### config.mk
export PLATFORM = asap7
export DESIGN_NAME = req_scheduler
export DESIGN_NICKNAME = d
export VERILOG_FILES = /design/src/rtl/req_scheduler.sv
export SDC_FILE = /design/constraint.sdc
export NUM_CORES = 1
export LEC_CHECK = 0
export BUFFER_PORTS_ARGS = -buffer_cell BUFx4_ASAP7_75t_R
export CAP_MARGIN = 30
export CORE_MARGIN = 1
export CORE_UTILIZATION = 40
export CORNER = TC
export CTS_CLUSTER_DIAMETER = 8
export DETAILED_ROUTE_END_ITERATION = 10
export PLACE_DENSITY = 0.65
export SETUP_SLACK_MARGIN = 50.0
export SYNTH_ARGS = -nofsm -noshare
export SYNTH_HDL_FRONTEND = slang
export SYNTH_SLANG_ARGS = --single-unit
export TNS_END_PERCENT = 50
### constraint.sdc
# times in ps, capacitances in fF
create_clock -name clk -period 470 [get_ports clk]
set_input_delay 23.5 -clock clk [delete_from_list [all_inputs] [get_ports clk]]
set_output_delay 23.5 -clock clk [all_outputs]
set_load 1 [all_outputs]
### src/rtl/req_scheduler.sv
// Elevator request scheduler: latches floor-button presses and issues one
// SCAN-ordered target floor at a time, with a hold-off after each door cycle.
//
// state | meaning
// ------+-----------------------------------------------------------
// IDLE  | no target; arbitrate as soon as any request is pending
// ISSUE | target held on Req until the door opens at that floor
// DWELL | door open at the served floor; wait for it to close
// HOLD  | post-door hold-off, counting HOLD_CYC cycles down
module req_scheduler #(
  parameter int HOLD_CYC = 4,
  parameter int CNT_W    = 4
) (
  input  logic       clk,
  input  logic       Reset_n,
  input  logic [3:1] Btn,
  input  logic       FLR1,
  input  logic       FLR2,
  input  logic       FLR3,
  input  logic       Door,
  output logic [3:1] Req,
  output logic [3:1] Pending,
  output logic       Dir,
  output logic       Busy
);

  typedef enum logic [1:0] {
    IDLE  = 2'd0,
    ISSUE = 2'd1,
    DWELL = 2'd2,
    HOLD  = 2'd3
  } state_t;

  localparam logic [CNT_W-1:0] HOLD_LD = CNT_W'(HOLD_CYC);
  localparam logic [CNT_W-1:0] CNT_ONE = CNT_W'(1);

  state_t           state;
  logic [1:0]       cur;
  logic [CNT_W-1:0] cnt;

  logic [3:1] flr_vec;
  logic [1:0] cur_nxt;
  logic [3:1] cur_oh;
  logic [3:1] clr;
  logic [3:1] up_mask;
  logic [3:1] dn_mask;
  logic [3:1] up_cand;
  logic [3:1] dn_cand;
  logic [3:1] arb_req;
  logic       arb_dir;

  function automatic logic [3:1] lowest(input logic [3:1] v);
    logic [3:1] r;
    r = 3'b000;
    if (v[1])      r = 3'b001;
    else if (v[2]) r = 3'b010;
    else if (v[3]) r = 3'b100;
    return r;
  endfunction

  function automatic logic [3:1] highest(input logic [3:1] v);
    logic [3:1] r;
    r = 3'b000;
    if (v[3])      r = 3'b100;
    else if (v[2]) r = 3'b010;
    else if (v[1]) r = 3'b001;
    return r;
  endfunction

  assign flr_vec = {FLR3, FLR2, FLR1};
  assign Busy    = (state != IDLE);

  // Floor position only moves on an unambiguous indicator
  always_comb begin
    cur_nxt = cur;
    case (flr_vec)
      3'b001:  cur_nxt = 2'd1;
      3'b010:  cur_nxt = 2'd2;
      3'b100:  cur_nxt = 2'd3;
      default: cur_nxt = cur;
    endcase
  end

  always_comb begin
    cur_oh  = 3'b001;
    up_mask = 3'b111;
    dn_mask = 3'b001;
    case (cur)
      2'd2: begin
        cur_oh  = 3'b010;
        up_mask = 3'b110;
        dn_mask = 3'b011;
      end
      2'd3: begin
        cur_oh  = 3'b100;
        up_mask = 3'b100;
        dn_mask = 3'b111;
      end
      default: begin
        cur_oh  = 3'b001;
        up_mask = 3'b111;
        dn_mask = 3'b001;
      end
    endcase
  end

  assign clr     = Door ? cur_oh : 3'b000;
  assign up_cand = Pending & up_mask;
  assign dn_cand = Pending & dn_mask;

  // Both candidate sets include cur, so a request at cur always wins
  always_comb begin
    arb_req = 3'b000;
    arb_dir = Dir;
    if (!Dir) begin
      if (up_cand != 3'b000) begin
        arb_req = lowest(up_cand);
        arb_dir = 1'b0;
      end else begin
        arb_req = highest(dn_cand);
        arb_dir = 1'b1;
      end
    end else begin
      if (dn_cand != 3'b000) begin
        arb_req = highest(dn_cand);
        arb_dir = 1'b1;
      end else begin
        arb_req = lowest(up_cand);
        arb_dir = 1'b0;
      end
    end
  end

  always_ff @(posedge clk) begin
    if (!Reset_n) begin
      state   <= IDLE;
      Req     <= 3'b000;
      Pending <= 3'b000;
      Dir     <= 1'b0;
      cnt     <= '0;
      cur     <= 2'd1;
    end else begin
      Pending <= (Pending | Btn) & ~clr;
      cur     <= cur_nxt;
      case (state)
        IDLE: begin
          Req <= 3'b000;
          if (Pending != 3'b000) begin
            Req   <= arb_req;
            Dir   <= arb_dir;
            state <= ISSUE;
          end
        end
        ISSUE: begin
          if (Door && (Req == cur_oh)) begin
            Req   <= 3'b000;
            state <= DWELL;
          end
        end
        DWELL: begin
          Req <= 3'b000;
          if (!Door) begin
            if (HOLD_CYC == 0) begin
              state <= IDLE;
            end else begin
              cnt   <= HOLD_LD;
              state <= HOLD;
            end
          end
        end
        HOLD: begin
          Req <= 3'b000;
          if (cnt <= CNT_ONE) begin
            cnt   <= '0;
            state <= IDLE;
          end else begin
            cnt <= cnt - CNT_ONE;
          end
        end
        default: begin
          Req   <= 3'b000;
          state <= IDLE;
        end
      endcase
    end
  end

endmodule
### asap7_excerpts/config.mk
# Some lines of asap7/config.mk
# The design's config.mk overrides what is set with ?=.
export DONT_USE_CELLS          = *x1p*_ASAP7* *xp*_ASAP7*
export DONT_USE_CELLS          += SDF* ICG*
export IO_PLACER_H             ?= M4
export IO_PLACER_V             ?= M5
export PLACE_DENSITY ?= 0.60
export MIN_ROUTING_LAYER       ?= M2
export MIN_CLK_ROUTING_LAYER   ?= M4
export MAX_ROUTING_LAYER       ?= M7
### asap7_excerpts/tech.lef
# Some lines of asap7/lef/asap7_tech_1x_201209.lef
LAYER M2
  TYPE ROUTING ;
  DIRECTION HORIZONTAL ;
  WIDTH 0.018 ;
  PITCH 0.045 0.036 ;
END M2
LAYER M3
  TYPE ROUTING ;
  DIRECTION VERTICAL ;
  PITCH 0.036 ;
  WIDTH 0.018 ;
END M3
LAYER M4
  TYPE ROUTING ;
  DIRECTION HORIZONTAL ;
  PITCH 0.048 ;
  WIDTH 0.024 ;
END M4
LAYER M5
  TYPE ROUTING ;
  DIRECTION VERTICAL ;
  PITCH 0.048 ;
  WIDTH 0.024 ;
END M5
LAYER M6
  TYPE ROUTING ;
  DIRECTION HORIZONTAL ;
  PITCH 0.064 ;
  WIDTH 0.032 ;
END M6
LAYER M7
  TYPE ROUTING ;
  DIRECTION VERTICAL ;
  PITCH 0.064 ;
  WIDTH 0.032 ;
  TYPE ROUTING ;
  DIRECTION VERTICAL ;
END M7
# Some lines of asap7/lef/asap7sc7p5t_28_R_1x_220121a.lef
SITE asap7sc7p5t
  CLASS CORE ;
  SIZE 0.054 BY 0.270 ;
END asap7sc7p5t
### asap7_excerpts/setRC.tcl
# Some lines of asap7/setRC.tcl
# kohm/um and fF/um, for estimates until the routed wires are extracted.
set_layer_rc -layer M2 -resistance 4.62311E-02 -capacitance 1.84542E-01
set_layer_rc -layer M3 -resistance 3.63251E-02 -capacitance 1.53955E-01
set_layer_rc -layer M4 -resistance 2.03083E-02 -capacitance 1.89434E-01
set_layer_rc -layer M5 -resistance 1.93005E-02 -capacitance 1.71593E-01
set_layer_rc -layer M6 -resistance 1.18619E-02 -capacitance 1.76146E-01
set_layer_rc -layer M7 -resistance 1.25311E-02 -capacitance 1.47030E-01
set_wire_rc -signal -resistance 3.23151E-02 -capacitance 1.73323E-01
set_wire_rc -clock -resistance 5.13971E-02 -capacitance 1.44549E-01
### asap7_excerpts/cells.lib
/* Parts of the Liberty data used for synthesis and timing (excerpt, values as in the source). It
   holds, for a selection of cell families, the type with the most total area after synthesis of the
   first run. Some cells of the worst setup path after synthesis of the first run are included.
   Delay tables are given for some arcs of that path, cut to the rows and columns near its slews and
   loads. Where several tables fit an arc's edges, the slowest sets its delay; tables that set no
   delay on this path are left out. The other tables are samples, cut to their first index points.
   All files have the units and conditions of the first. Other cells, attributes and tables are
   omitted. */
/* asap7/lib/NLDM/asap7sc7p5t_AO_RVT_TT_nldm_211120.lib.gz */
library (asap7sc7p5t_AO_RVT_TT_nldm_211120) {
  delay_model : table_lookup;
  capacitive_load_unit (1,ff);
  leakage_power_unit : "1pW";
  time_unit : "1ps";
  voltage_unit : "1V";
  nom_temperature : 25;
  nom_voltage : 0.7;
  operating_conditions (PVT_0P7V_25C) {
    process : 1;
    temperature : 25;
    voltage : 0.7;
  }
  cell (AO21x1_ASAP7_75t_R) {
    area : 0.08748;
    leakage_power () {
      value : 121.333;
    }
    pin (Y) {
      direction : output;
      function : "(A1 * A2) + (B)";
      max_capacitance : 46.08;
    }
    pin (A1) {
      direction : input;
      capacitance : 0.556025;
      rise_capacitance : 0.556025;
      fall_capacitance : 0.547479;
    }
    pin (A2) {
      direction : input;
      capacitance : 0.57002;
      rise_capacitance : 0.57002;
      fall_capacitance : 0.56961;
    }
    pin (B) {
      direction : input;
      capacitance : 0.570737;
      rise_capacitance : 0.56451;
      fall_capacitance : 0.570737;
    }
  }
}
/* asap7/lib/NLDM/asap7sc7p5t_INVBUF_RVT_TT_nldm_220122.lib.gz */
library (asap7sc7p5t_INVBUF_RVT_TT_nldm_211120) {
  lu_table_template (delay_template_7x7_x1) {
    variable_1 : input_net_transition;
    variable_2 : total_output_net_capacitance;
  }
  cell (INVx1_ASAP7_75t_R) {
    area : 0.04374;
    pin (Y) {
      direction : output;
      function : "!A";
      max_capacitance : 46.08;
      timing () {
        related_pin : "A";
        timing_sense : negative_unate;
        timing_type : combinational;
        cell_rise (delay_template_7x7_x1) {
          index_1 ("5, 10, 20");
          index_2 ("0.72, 1.44, 2.88");
          values ( \
            "6.90715, 9.84125, 15.5755", \
            "8.69936, 11.6159, 17.3129", \
            "11.5932, 15.2686, 21.1646" \
          );
        }
      }
    }
    pin (A) {
      direction : input;
      capacitance : 0.619928;
      rise_capacitance : 0.619928;
      fall_capacitance : 0.619647;
    }
  }
}
/* asap7/lib/NLDM/asap7sc7p5t_OA_RVT_TT_nldm_211120.lib.gz */
library (asap7sc7p5t_OA_RVT_TT_nldm_211120) {
  lu_table_template (delay_template_7x7_x1) {
    variable_1 : input_net_transition;
    variable_2 : total_output_net_capacitance;
  }
  cell (OA211x2_ASAP7_75t_R) {
    area : 0.11664;
    leakage_power () {
      value : 158.446;
    }
    pin (Y) {
      direction : output;
      function : "(A1 * B * C) + (A2 * B * C)";
      max_capacitance : 92.16;
      timing () {
        related_pin : "C";
        timing_sense : positive_unate;
        timing_type : combinational;
        when : "(A1 * A2 * B)";
        cell_fall (delay_template_7x7_x1) {
          index_1 ("10, 20, 40");
          index_2 ("1.44, 2.88");
          values ( \
            "38.6479, 42.7264", \
            "42.104, 46.1781", \
            "49.774, 53.8421" \
          );
        }
      }
    }
    pin (A1) {
      direction : input;
      capacitance : 0.488092;
      rise_capacitance : 0.483123;
      fall_capacitance : 0.488092;
    }
    pin (A2) {
      direction : input;
      capacitance : 0.516908;
      rise_capacitance : 0.516651;
      fall_capacitance : 0.516908;
    }
    pin (B) {
      direction : input;
      capacitance : 0.393812;
      rise_capacitance : 0.393812;
      fall_capacitance : 0.387549;
    }
    pin (C) {
      direction : input;
      capacitance : 0.404454;
      rise_capacitance : 0.404454;
      fall_capacitance : 0.395856;
    }
  }
  cell (OA21x2_ASAP7_75t_R) {
    area : 0.10206;
    pin (Y) {
      direction : output;
      function : "(A1 * B) + (A2 * B)";
      max_capacitance : 92.16;
      timing () {
        related_pin : "A2";
        timing_sense : positive_unate;
        timing_type : combinational;
        cell_rise (delay_template_7x7_x1) {
          index_1 ("5, 10");
          index_2 ("1.44, 2.88, 5.76");
          values ( \
            "20.4887, 24.1613, 30.5242", \
            "21.9589, 25.6327, 31.9927" \
          );
        }
      }
    }
    pin (A1) {
      direction : input;
      capacitance : 0.554684;
      rise_capacitance : 0.547145;
      fall_capacitance : 0.554684;
    }
    pin (A2) {
      direction : input;
      capacitance : 0.584891;
      rise_capacitance : 0.583924;
      fall_capacitance : 0.584891;
    }
    pin (B) {
      direction : input;
      capacitance : 0.572654;
      rise_capacitance : 0.572654;
      fall_capacitance : 0.565111;
    }
  }
}
/* asap7/lib/NLDM/asap7sc7p5t_SEQ_RVT_TT_nldm_220123.lib */
library (asap7sc7p5t_SEQ_RVT_TT_nldm_220123) {
  lu_table_template (delay_template_7x7) {
    variable_1 : input_net_transition;
    variable_2 : total_output_net_capacitance;
  }
  power_lut_template (passive_power_template_7x1) {
    variable_1 : input_transition_time;
  }
  cell (DFFHQNx1_ASAP7_75t_R) {
    area : 0.2916;
    leakage_power () {
      value : 229.737;
    }
    pin (QN) {
      direction : output;
      function : "IQN";
      max_capacitance : 46.08;
      timing () {
        related_pin : "CLK";
        timing_sense : non_unate;
        timing_type : rising_edge;
        cell_fall (delay_template_7x7) {
          index_1 ("5, 10, 20");
          index_2 ("1.44, 2.88, 5.76, 11.52");
          values ( \
            "50.6291, 58.9449, 71.3712, 92.0028", \
            "52.3665, 60.6831, 73.1098, 93.7363", \
            "55.6394, 63.9543, 76.3841, 97.0178" \
          );
        }
      }
    }
    pin (CLK) {
      direction : input;
      capacitance : 0.474736;
      rise_capacitance : 0.474467;
      fall_capacitance : 0.474736;
      internal_power () {
        when : "(!D * !QN)";
        fall_power (passive_power_template_7x1) {
          index_1 ("5, 10, 20");
          values ( \
            "0.573837, 0.570405, 0.564506" \
          );
        }
      }
    }
    pin (D) {
      direction : input;
      capacitance : 0.558822;
      rise_capacitance : 0.558822;
      fall_capacitance : 0.555706;
    }
    ff (IQN,IQNN) {
      clocked_on : "CLK";
      next_state : "!D";
    }
  }
}
/* asap7/lib/NLDM/asap7sc7p5t_SIMPLE_RVT_TT_nldm_211120.lib.gz */
library (asap7sc7p5t_SIMPLE_RVT_TT_nldm_211120) {
  lu_table_template (delay_template_7x7_x1) {
    variable_1 : input_net_transition;
    variable_2 : total_output_net_capacitance;
  }
  power_lut_template (power_template_7x7_x1) {
    variable_1 : input_transition_time;
    variable_2 : total_output_net_capacitance;
  }
  cell (AND3x1_ASAP7_75t_R) {
    area : 0.08748;
    pin (Y) {
      direction : output;
      function : "(A * B * C)";
      max_capacitance : 46.08;
      timing () {
        related_pin : "C";
        timing_sense : positive_unate;
        timing_type : combinational;
        cell_fall (delay_template_7x7_x1) {
          index_1 ("40, 80");
          index_2 ("1.44, 2.88");
          values ( \
            "28.7748, 33.8401", \
            "36.483, 41.5734" \
          );
        }
      }
    }
    pin (A) {
      direction : input;
      capacitance : 0.589755;
      rise_capacitance : 0.589102;
      fall_capacitance : 0.589755;
    }
    pin (B) {
      direction : input;
      capacitance : 0.553015;
      rise_capacitance : 0.553015;
      fall_capacitance : 0.541101;
    }
    pin (C) {
      direction : input;
      capacitance : 0.55229;
      rise_capacitance : 0.55229;
      fall_capacitance : 0.539277;
    }
  }
  cell (OR3x1_ASAP7_75t_R) {
    area : 0.08748;
    leakage_power () {
      value : 98.7865;
    }
    pin (Y) {
      direction : output;
      function : "(A) + (B) + (C)";
      max_capacitance : 46.08;
      timing () {
        related_pin : "C";
        timing_sense : positive_unate;
        timing_type : combinational;
        cell_fall (delay_template_7x7_x1) {
          index_1 ("10, 20, 40");
          index_2 ("2.88, 5.76");
          values ( \
            "38.621, 48.8835", \
            "40.6799, 50.9759", \
            "44.4442, 54.7112" \
          );
        }
      }
      internal_power () {
        related_pin : "C";
        rise_power (power_template_7x7_x1) {
          index_1 ("5, 10, 20");
          index_2 ("0.72, 1.44");
          values ( \
            "0.0965984, 0.10064", \
            "0.0930368, 0.0970033", \
            "0.0893297, 0.0924312" \
          );
        }
      }
    }
    pin (A) {
      direction : input;
      capacitance : 0.591509;
      rise_capacitance : 0.591509;
      fall_capacitance : 0.589412;
    }
    pin (B) {
      direction : input;
      capacitance : 0.553062;
      rise_capacitance : 0.541743;
      fall_capacitance : 0.553062;
    }
    pin (C) {
      direction : input;
      capacitance : 0.553348;
      rise_capacitance : 0.540973;
      fall_capacitance : 0.553348;
    }
  }
}
The excerpt's cells in the synthesized netlist of the first run
Instances and area
  DFFHQNx1: count 15, total area 4.374 µm²
  OR3x1: count 11, total area 0.962 µm²
  OA211x2: count 8, total area 0.933 µm²
  AO21x1: count 8, total area 0.700 µm²
  INVx1: count 14, total area 0.612 µm²
  AND3x1: count 6, total area 0.525 µm²
  OA21x2: count 4, total area 0.408 µm²
  other types (19): count 33, total area 3.558 µm²
  total: count 99, total area 12.072 µm²

Cell delays on the worst setup path before layout of the first run
Ideal clock, no wire load.
Start of the path
  path type: flip-flop to flip-flop
  clock arrival at the launching flip-flop: 0.0 ps
Arcs
  DFFHQNx1: arc CLK to QN, transitions rise to fall, slew at the input 0.0 ps, fanout 5, load 4.31 fF, cell delay 63.4 ps
  AND3x1: arc C to Y, transitions fall to fall, slew at the input 44.0 ps, fanout 2, load 1.52 fF, cell delay 29.8 ps
  OR3x1: arc C to Y, transitions fall to fall, slew at the input 14.2 ps, fanout 4, load 3.35 fF, cell delay 41.2 ps
  OA211x2: arc C to Y, transitions fall to fall, slew at the input 29.8 ps, fanout 1, load 0.62 fF, cell delay 43.6 ps
  INVx1: arc A to Y, transitions fall to rise, slew at the input 12.8 ps, fanout 1, load 0.58 fF, cell delay 8.9 ps
  OA21x2: arc A2 to Y, transitions rise to rise, slew at the input 9.5 ps, fanout 1, load 0.56 fF, cell delay 19.6 ps
At the end point
  arrival time: 206.4 ps
  required time: 452.3 ps
  slack: 245.9 ps

==> run metrics, run 1 <==
number of maximum-capacitance constraint violations 0; Chip Width ~7.5 µm; post-synthesis register bit count 15; count of clock tree sinks 15; post-route ant nets 0; detailed-placement wirelength estimate between 150 and 200 µm; placeable core region roughly 30 µm²; area grow syn2layout 21.9%; crit path kind register to register; total number of nets in the final design between 100 and 150; Hold/Removal Path Class input pin to register; total die area about 56 µm²; highest clock rate ~4300 MHz; overall via count from detail_route 933; combined area of all synthesized cells 12.1 µm²; DR vias/cell between 6 and 7; vias in the first global route ~880; power density over cell area ~5400 nW/µm²; clock root buffer BUFx2; final setup margin roughly 240 ps; CTS buffer count 3; TritonCTS clock tree done; worst path required time approximately 500 ps; net switching power between 20 and 25 µW; worst-skew pair later-pin latency 43 ps; cell class contributing the biggest share of worst-path delay simple AND/OR/NAND/NOR gates; Worst setup SP type register; first-pass GRT wire length 381 µm; top post-synthesis cells by count DFFHQNx1 (15), INVx1 (14), OR3x1 (11); Post-CTS Resized 0; RSZ-0062 raised after global routing false; Ant. Diodes 0; DRT iter0 DRCs 20; Worst setup EP type register; count of input and output buffers 16; overflow left after global routing 0; share of async-settable or async-resettable flops after synthesis 0%; CP arrival between 200 and 300 ps; post-synth net total 108; global placement routability congestion 0.479; leading cell type by number of instances after synthesis DFFHQNx1; total setup buffers inserted after CTS 0; number of hold-slack violations in the final timing report 0; Synth Instances a little under 100; sequential group share of total power a little over half; count of final setup violators 0; total negative setup slack 0 ps; fraction of the core area covered by cells at the end of the flow about 50%; effective utilization at floorplan between 40% and 50%; final worst path period need between 200 and 250 ps; flip-flop and latch area approximately 4.4 µm²; chain of cells forming the critical path AND3x1 > OR3x1 > OA211x2 > INVx1 > OA21x2; DRC viols 0; number of buffers and inverters on the critical path 1; ports placed on the boundary 17; ratio of final minimum period to clock period 49.8%; Avg Cell Area, Syn between 0.1 and 0.15 µm²; fraction of power consumed by combinational cells ~20%; CTS Buffer Depth 2; synthesis warning total 1; height of the die between 7 and 8 µm; number of iterations in the first detailed-routing pass 3; Max Transition Viols Final 0; switching portion of total power ~28%; Placement Rows 20; largest vdd supply drop ~0.0022 V; most area-consuming cells after synthesis DFFHQNx1 (36%), OR3x1 (8.0%), OA211x2 (7.7%); area occupied by multi-input gates around 6.4 µm²; worst clock skew ~3.4 ps; Routed Wire Length roughly 220 µm; Wirelength per Cell 1.39 µm; H-tree levels 1; overall power of the completed layout 79.8 µW; layout cell share with drive strength beyond 1 33.0%; Post-synth top flop DFFHQNx1; count of different cell masters after synthesis 26; Internal ~58 µW; library cell occupying the most area in the post-synthesis netlist DFFHQNx1; clock slew at the register clock pins of the worst setup and hold paths 26 ps; Leak Pwr ~0.013 µW; pre-CTS setup slack 236 ps; top fanout value on the critical path 5; power share of the clock group about a quarter; Max stage delay cell, worst path DFFHQNx1; run status completed; Filler Cells Inserted 161; worst slew pin tran 89.6 ps; portion of the post-synthesis area used by sequential elements a little over a third; worst slew margin relative to its limit 72.0%; worst hold slack after final layout 12.3 ps; pin count of the biggest net entering global routing 14; # hold bufs at CTS 0; global routing usage summed across all routing layers 5.16%; largest stage delay on the critical path about 74 ps; area share of the largest cell type after synthesis 36.2%
-- kinds of logic after synthesis --
kind of cell	share of synthesized area [%]
AO/OA/AOI/OAI	28.1
buffers and inverters	10.5
flip-flops	36.2
AND/OR/NAND/NOR	25.1
-- worst paths after layout --
| check | from | endpoint | slack (ps) | cells after the start |
|---|---|---|---|---|
| worst max register to register | cnt[2]$_SDFFE_PN0P_ | state[0]$_SDFFE_PN0P_ | 236 | 5 |
| worst max-delay path | cnt[2]$_SDFFE_PN0P_ | state[0]$_SDFFE_PN0P_ | 236 | 5 |
| worst min register to register | cnt[3]$_SDFFE_PN0P_ | cnt[3]$_SDFFE_PN0P_ | 67 | 2 |
| worst min-delay path | Reset_n | cnt[1]$_SDFFE_PN0P_ | 12 | 2 |
-- power by group through the flow --
stage               Sequential, µW  Clock, µW  Combinational [µW]
floorplan                     43.5          0                11.9
global placement              44.7          0                16.2
detailed placement            44.6          0                16.2
CTS                           43.0       21.1                16.2
global route                  43.3       22.3                17.0
finish                        43.0       20.7                16.1
-- registers in the layout (all words and copies together), names as in the netlist --
name / flops
Req: 3
cur: 2
Dir: 1
cnt: 4
Pending: 3
state: 2
-- worst reg2reg max path: stages, from the launching register on --
cell,delay [ps]
DFFHQNx1,74
AND3x1,32
OR3x1,43
OA211x2,46
INVx1,10
OA21x2,20
-- through the flow --
stage          instances  area (µm²)
5_1_grt              155        14.7
6_report             155        14.7
3_3_place_gp         151        14.4
3_5_place_dp         151        14.4
2_1_floorplan         99        12.1
4_1_cts              155        14.7
-- final cells by class --
cell class,count,share of cell area [%]
Sequential cell,15,29.7
Clock buffer,4,1.98
Timing Repair Buffer,16,11.1
Tap cell,40,7.93
Multi-Input combinational cell,63,43.7
Inverter,17,5.55
-- per-layer routing --
layer  track usage (%)  up-vias  wire length [µm]
M1                   -      384                 -
M2                12.2      480                88
M3                8.91       60                95
M4                1.52        9                21
M5                2.81        0                10
M6                   0        0                 0
M7                   0        -                 0
-- placed cells by master, fill, tap and decap left out --
master,Yosys,routed
OA211x2,8,8
NOR2x1,3,3
AO21x2,1,1
BUFx4,0,16
INVx1,14,14
AOI211x1,1,1
OR3x1,11,11
DFFHQNx1,15,15
NAND2x1,5,5
OAI21x1,3,3
AND3x1,6,6
OR4x1,1,1
NAND2x2,1,1
INVx4,1,1
AND4x1,2,2
INVx2,2,2
OA21x2,4,4
AO32x1,3,3
AO221x1,1,1
AND5x1,1,1
AOI21x1,2,2
AO21x1,8,8
NAND3x1,1,1
BUFx2,1,4
OR4x2,1,1
No activity file was read; power rests on OpenSTA's default activity.
==> run 2: changes to the inputs <==
--- a/config.mk
+++ b/config.mk
@@ -5,6 +5,7 @@
 export SDC_FILE = /design/constraint.sdc
 export NUM_CORES = 1
 export LEC_CHECK = 0
+export ABC_AREA = 1
 export BUFFER_PORTS_ARGS = -buffer_cell BUFx4_ASAP7_75t_R
 export CAP_MARGIN = 30
 export CORE_MARGIN = 1
@@ -12,7 +13,7 @@
 export CORNER = TC
 export CTS_CLUSTER_DIAMETER = 8
 export DETAILED_ROUTE_END_ITERATION = 10
-export PLACE_DENSITY = 0.65
+export PLACE_DENSITY = 0.66
 export SETUP_SLACK_MARGIN = 50.0
 export SYNTH_ARGS = -nofsm -noshare
 export SYNTH_HDL_FRONTEND = slang
==> constraint.sdc (replaced) <==
# times in ps, capacitances in fF
create_clock -name clk -period 210 [get_ports clk]
set_input_delay 10.5 -clock clk [delete_from_list [all_inputs] [get_ports clk]]
set_output_delay 10.5 -clock clk [all_outputs]
set_load 1 [all_outputs]
==> run metrics, run 2 <==
run status finished, violations left; violated checks setup timing; worst path required time 244 ps (-258 ps); dpl cell area 18.9 µm² (+31%); largest register by flop count cnt; Worst setup EP type register; count of final setup violators 6 (+6); TritonCTS clock tree done; vias in the first global route 1153 (+31%); synthesis warning total 1 (unchanged); leading cell type by number of instances after synthesis INVx1; commonest non-fill, non-tap cells in the layout BUFx3 (17), DFFHQNx1 (13), NAND2x1 (13); placeable core region 35.9 µm² (+22%); Hold/Removal Path Class input pin to register; CTS Buffer Depth 2 (unchanged); total number of nets in the final design 176 (+41%); number of buffers and inverters on the critical path 0 (-1); total die area 65.6 µm² (+17%); global placement routability congestion 0.494 (+3.1%); highest clock rate 4670 MHz (+9.4%); final setup margin -3.93 ps (-240 ps); number of iterations in the first detailed-routing pass 2 (-1); combined area of all synthesized cells 14.9 µm² (+23%); Wirelength per Cell 1.32 µm (-5.3%); total non-filler cell area in the finished layout 20.7 µm² (+41%); post-route ant nets 0 (unchanged); post-synthesis register bit count 15 (unchanged); share of async-settable or async-resettable flops after synthesis 0% (unchanged); CTS buffer count 3 (unchanged); power density over cell area 16500 nW/µm² (+200%); Synth Instances 126 (+27%); Leak Pwr 0.0197 µW (+55%); layout cell share with drive strength beyond 1 45.2% (+12 points); largest vdd supply drop 0.00512 V (+130%); Post-synth top flop DFFHQNx1; overall via count from detail_route 1136 (+22%); Max Transition Viols Final 0 (unchanged); clock slew at the register clock pins of the worst setup and hold paths 29 ps (+3 ps); area grow syn2layout 39.3%; effective utilization at floorplan 41.4% (+0.45 points); height of the die 8.10 µm (+8.1%); detailed-placement wirelength estimate 224 µm (+31%); total negative setup slack -13.6 ps (-13.6 ps); RSZ-0062 raised after global routing true; number of hold-slack violations in the final timing report 0 (unchanged); DR vias/cell 5.41 (-10%); top fanout value on the critical path 5 (unchanged); count of input and output buffers 16 (unchanged); post-synth net total 135 (+25%); Ant. Diodes 0 (unchanged); cell class contributing the biggest share of worst-path delay flip-flops; ratio of final minimum period to clock period 102% (+52 points); largest registers cnt x4, Pending x3, Req x3; CP arrival 248 ps (-19 ps); Worst setup SP type register; Chip Width 8.10 µm (+8.1%); overflow left after global routing 0 (unchanged); final worst path period need 214 ps (-20.1 ps); H-tree levels 1 (unchanged); largest stage delay on the critical path 83 ps (+9 ps); portion of the post-synthesis area used by sequential elements 29.4% (-6.8 points); library cell occupying the most area in the post-synthesis netlist DFFHQNx1; Max stage delay cell, worst path DFFHQNx2; crit path kind register to register; number of maximum-capacitance constraint violations 0 (unchanged); clock root buffer BUFx2; Placement Rows 22 (+10%); worst slew margin relative to its limit 80.3% (+8.3 points); flip-flop count of the largest register after layout 4 (unchanged); DRT iter0 DRCs 12 (-40%); most area-consuming cells after synthesis DFFHQNx1 (29%), NAND2x1 (8.2%), AOI21x1 (7.8%); area share of the largest cell type after synthesis 29.4% (-6.8 points); Routed Wire Length 277 µm (+28%); pin count of the biggest net entering global routing 11 (-3); Avg Cell Area, Syn 0.118 µm² (-3.1%); count of different cell masters after synthesis 23 (-12%); ports placed on the boundary 17 (unchanged); worst clock skew 3.28 ps (-0.107 ps); chain of cells forming the critical path XOR2x2 > NAND2x1 > NOR2x1 > AOI21x1 > NOR2x1 > AOI21x1; overall power of the completed layout 342 µW (+330%); first-pass GRT wire length 462 µm (+21%); most frequent standard cell in the layout excluding fill and tap cells BUFx3; top post-synthesis cells by count INVx1 (19), DFFHQNx1 (15), NAND2x1 (14); global routing usage summed across all routing layers 5.44% (+0.28 points); worst slew pin tran 63.0 ps (-26.7 ps); worst-skew pair later-pin latency 44 ps (about the same); count of clock tree sinks 15 (unchanged); DRC viols 0 (unchanged)
run 2: repair_timing:
action,CTS,global route
gates resized for setup,21,4
endpoints found under the hold margin,3,0
hold buffers,1,0
endpoints found under the setup margin,19,21
setup buffers,5,3
pin swaps,15,7
run 2: worst paths after layout:
path	start	to	slack, ps	depth (start not counted)
max	cur[1]$_SDFFE_PN0P_	state[0]$_SDFFE_PN0P_	-4	6
max reg2reg	cur[1]$_SDFFE_PN0P_	state[0]$_SDFFE_PN0P_	-4	6
min	Btn[3]	Pending[3]$_SDFF_PN0_	2	2
min reg2reg	cnt[3]$_SDFFE_PN0P_	cnt[3]$_SDFFE_PN0P_	65	2
run 2: per-layer routing:
metal  GRT usage, %  vias to the layer above  share of wire [%]  wire, µm
M1                -                      490                  -         -
M2             12.1                      602                 42       116
M3             10.5                       35                 49       135
M4             2.43                        9                6.5        18
M5             1.57                        0                2.5         7
M6                0                        0                  0         0
M7                0                        -                  0         0
run 2: cell families (layout without fill, tap and decap cells):
kind of cell | after synthesis | count (layout) | synth area share [%]
XOR/XNOR | 3 | 3 | 3.33
AO/OA/AOI/OAI | 33 | 33 | 25.6
buffers and inverters | 24 | 64 | 8.33
flip-flops | 15 | 15 | 29.4
AND/OR/NAND/NOR | 51 | 51 | 33.4
run 2: final cells by class:
cell class / count / area [µm²]
clock buffers: 4 / 0.423
fillers: 190 / 15.2
inverters: 22 / 1.15
multi-input cells: 87 / 9.46
flip-flops and latches: 15 / 4.40
well taps: 44 / 1.28
repair buffers: 38 / 4.01
run 2: report_power, final:
group | internal [µW] | total [µW] | switching (µW)
Clock | 34.6 | 63.9 | 29.2
Combinational | 81.9 | 162 | 80.0
Sequential | 102 | 117 | 14.9
run 2: stage by stage:
step | setup slack [ps] | instances | hold WS [ps] | utilization [%]
after global placement | -6.48 | 197 | 51.9 | 52.6
after CTS | -3.83 | 207 | 1.11 | 56.5
after global routing | -12.2 | 210 | 0.129 | 57.7
after floorplan | -4.00 | 126 | 27.4 | -
final | -3.93 | 210 | 1.83 | 57.7
after detailed placement | -11.3 | 197 | 52.4 | 52.6
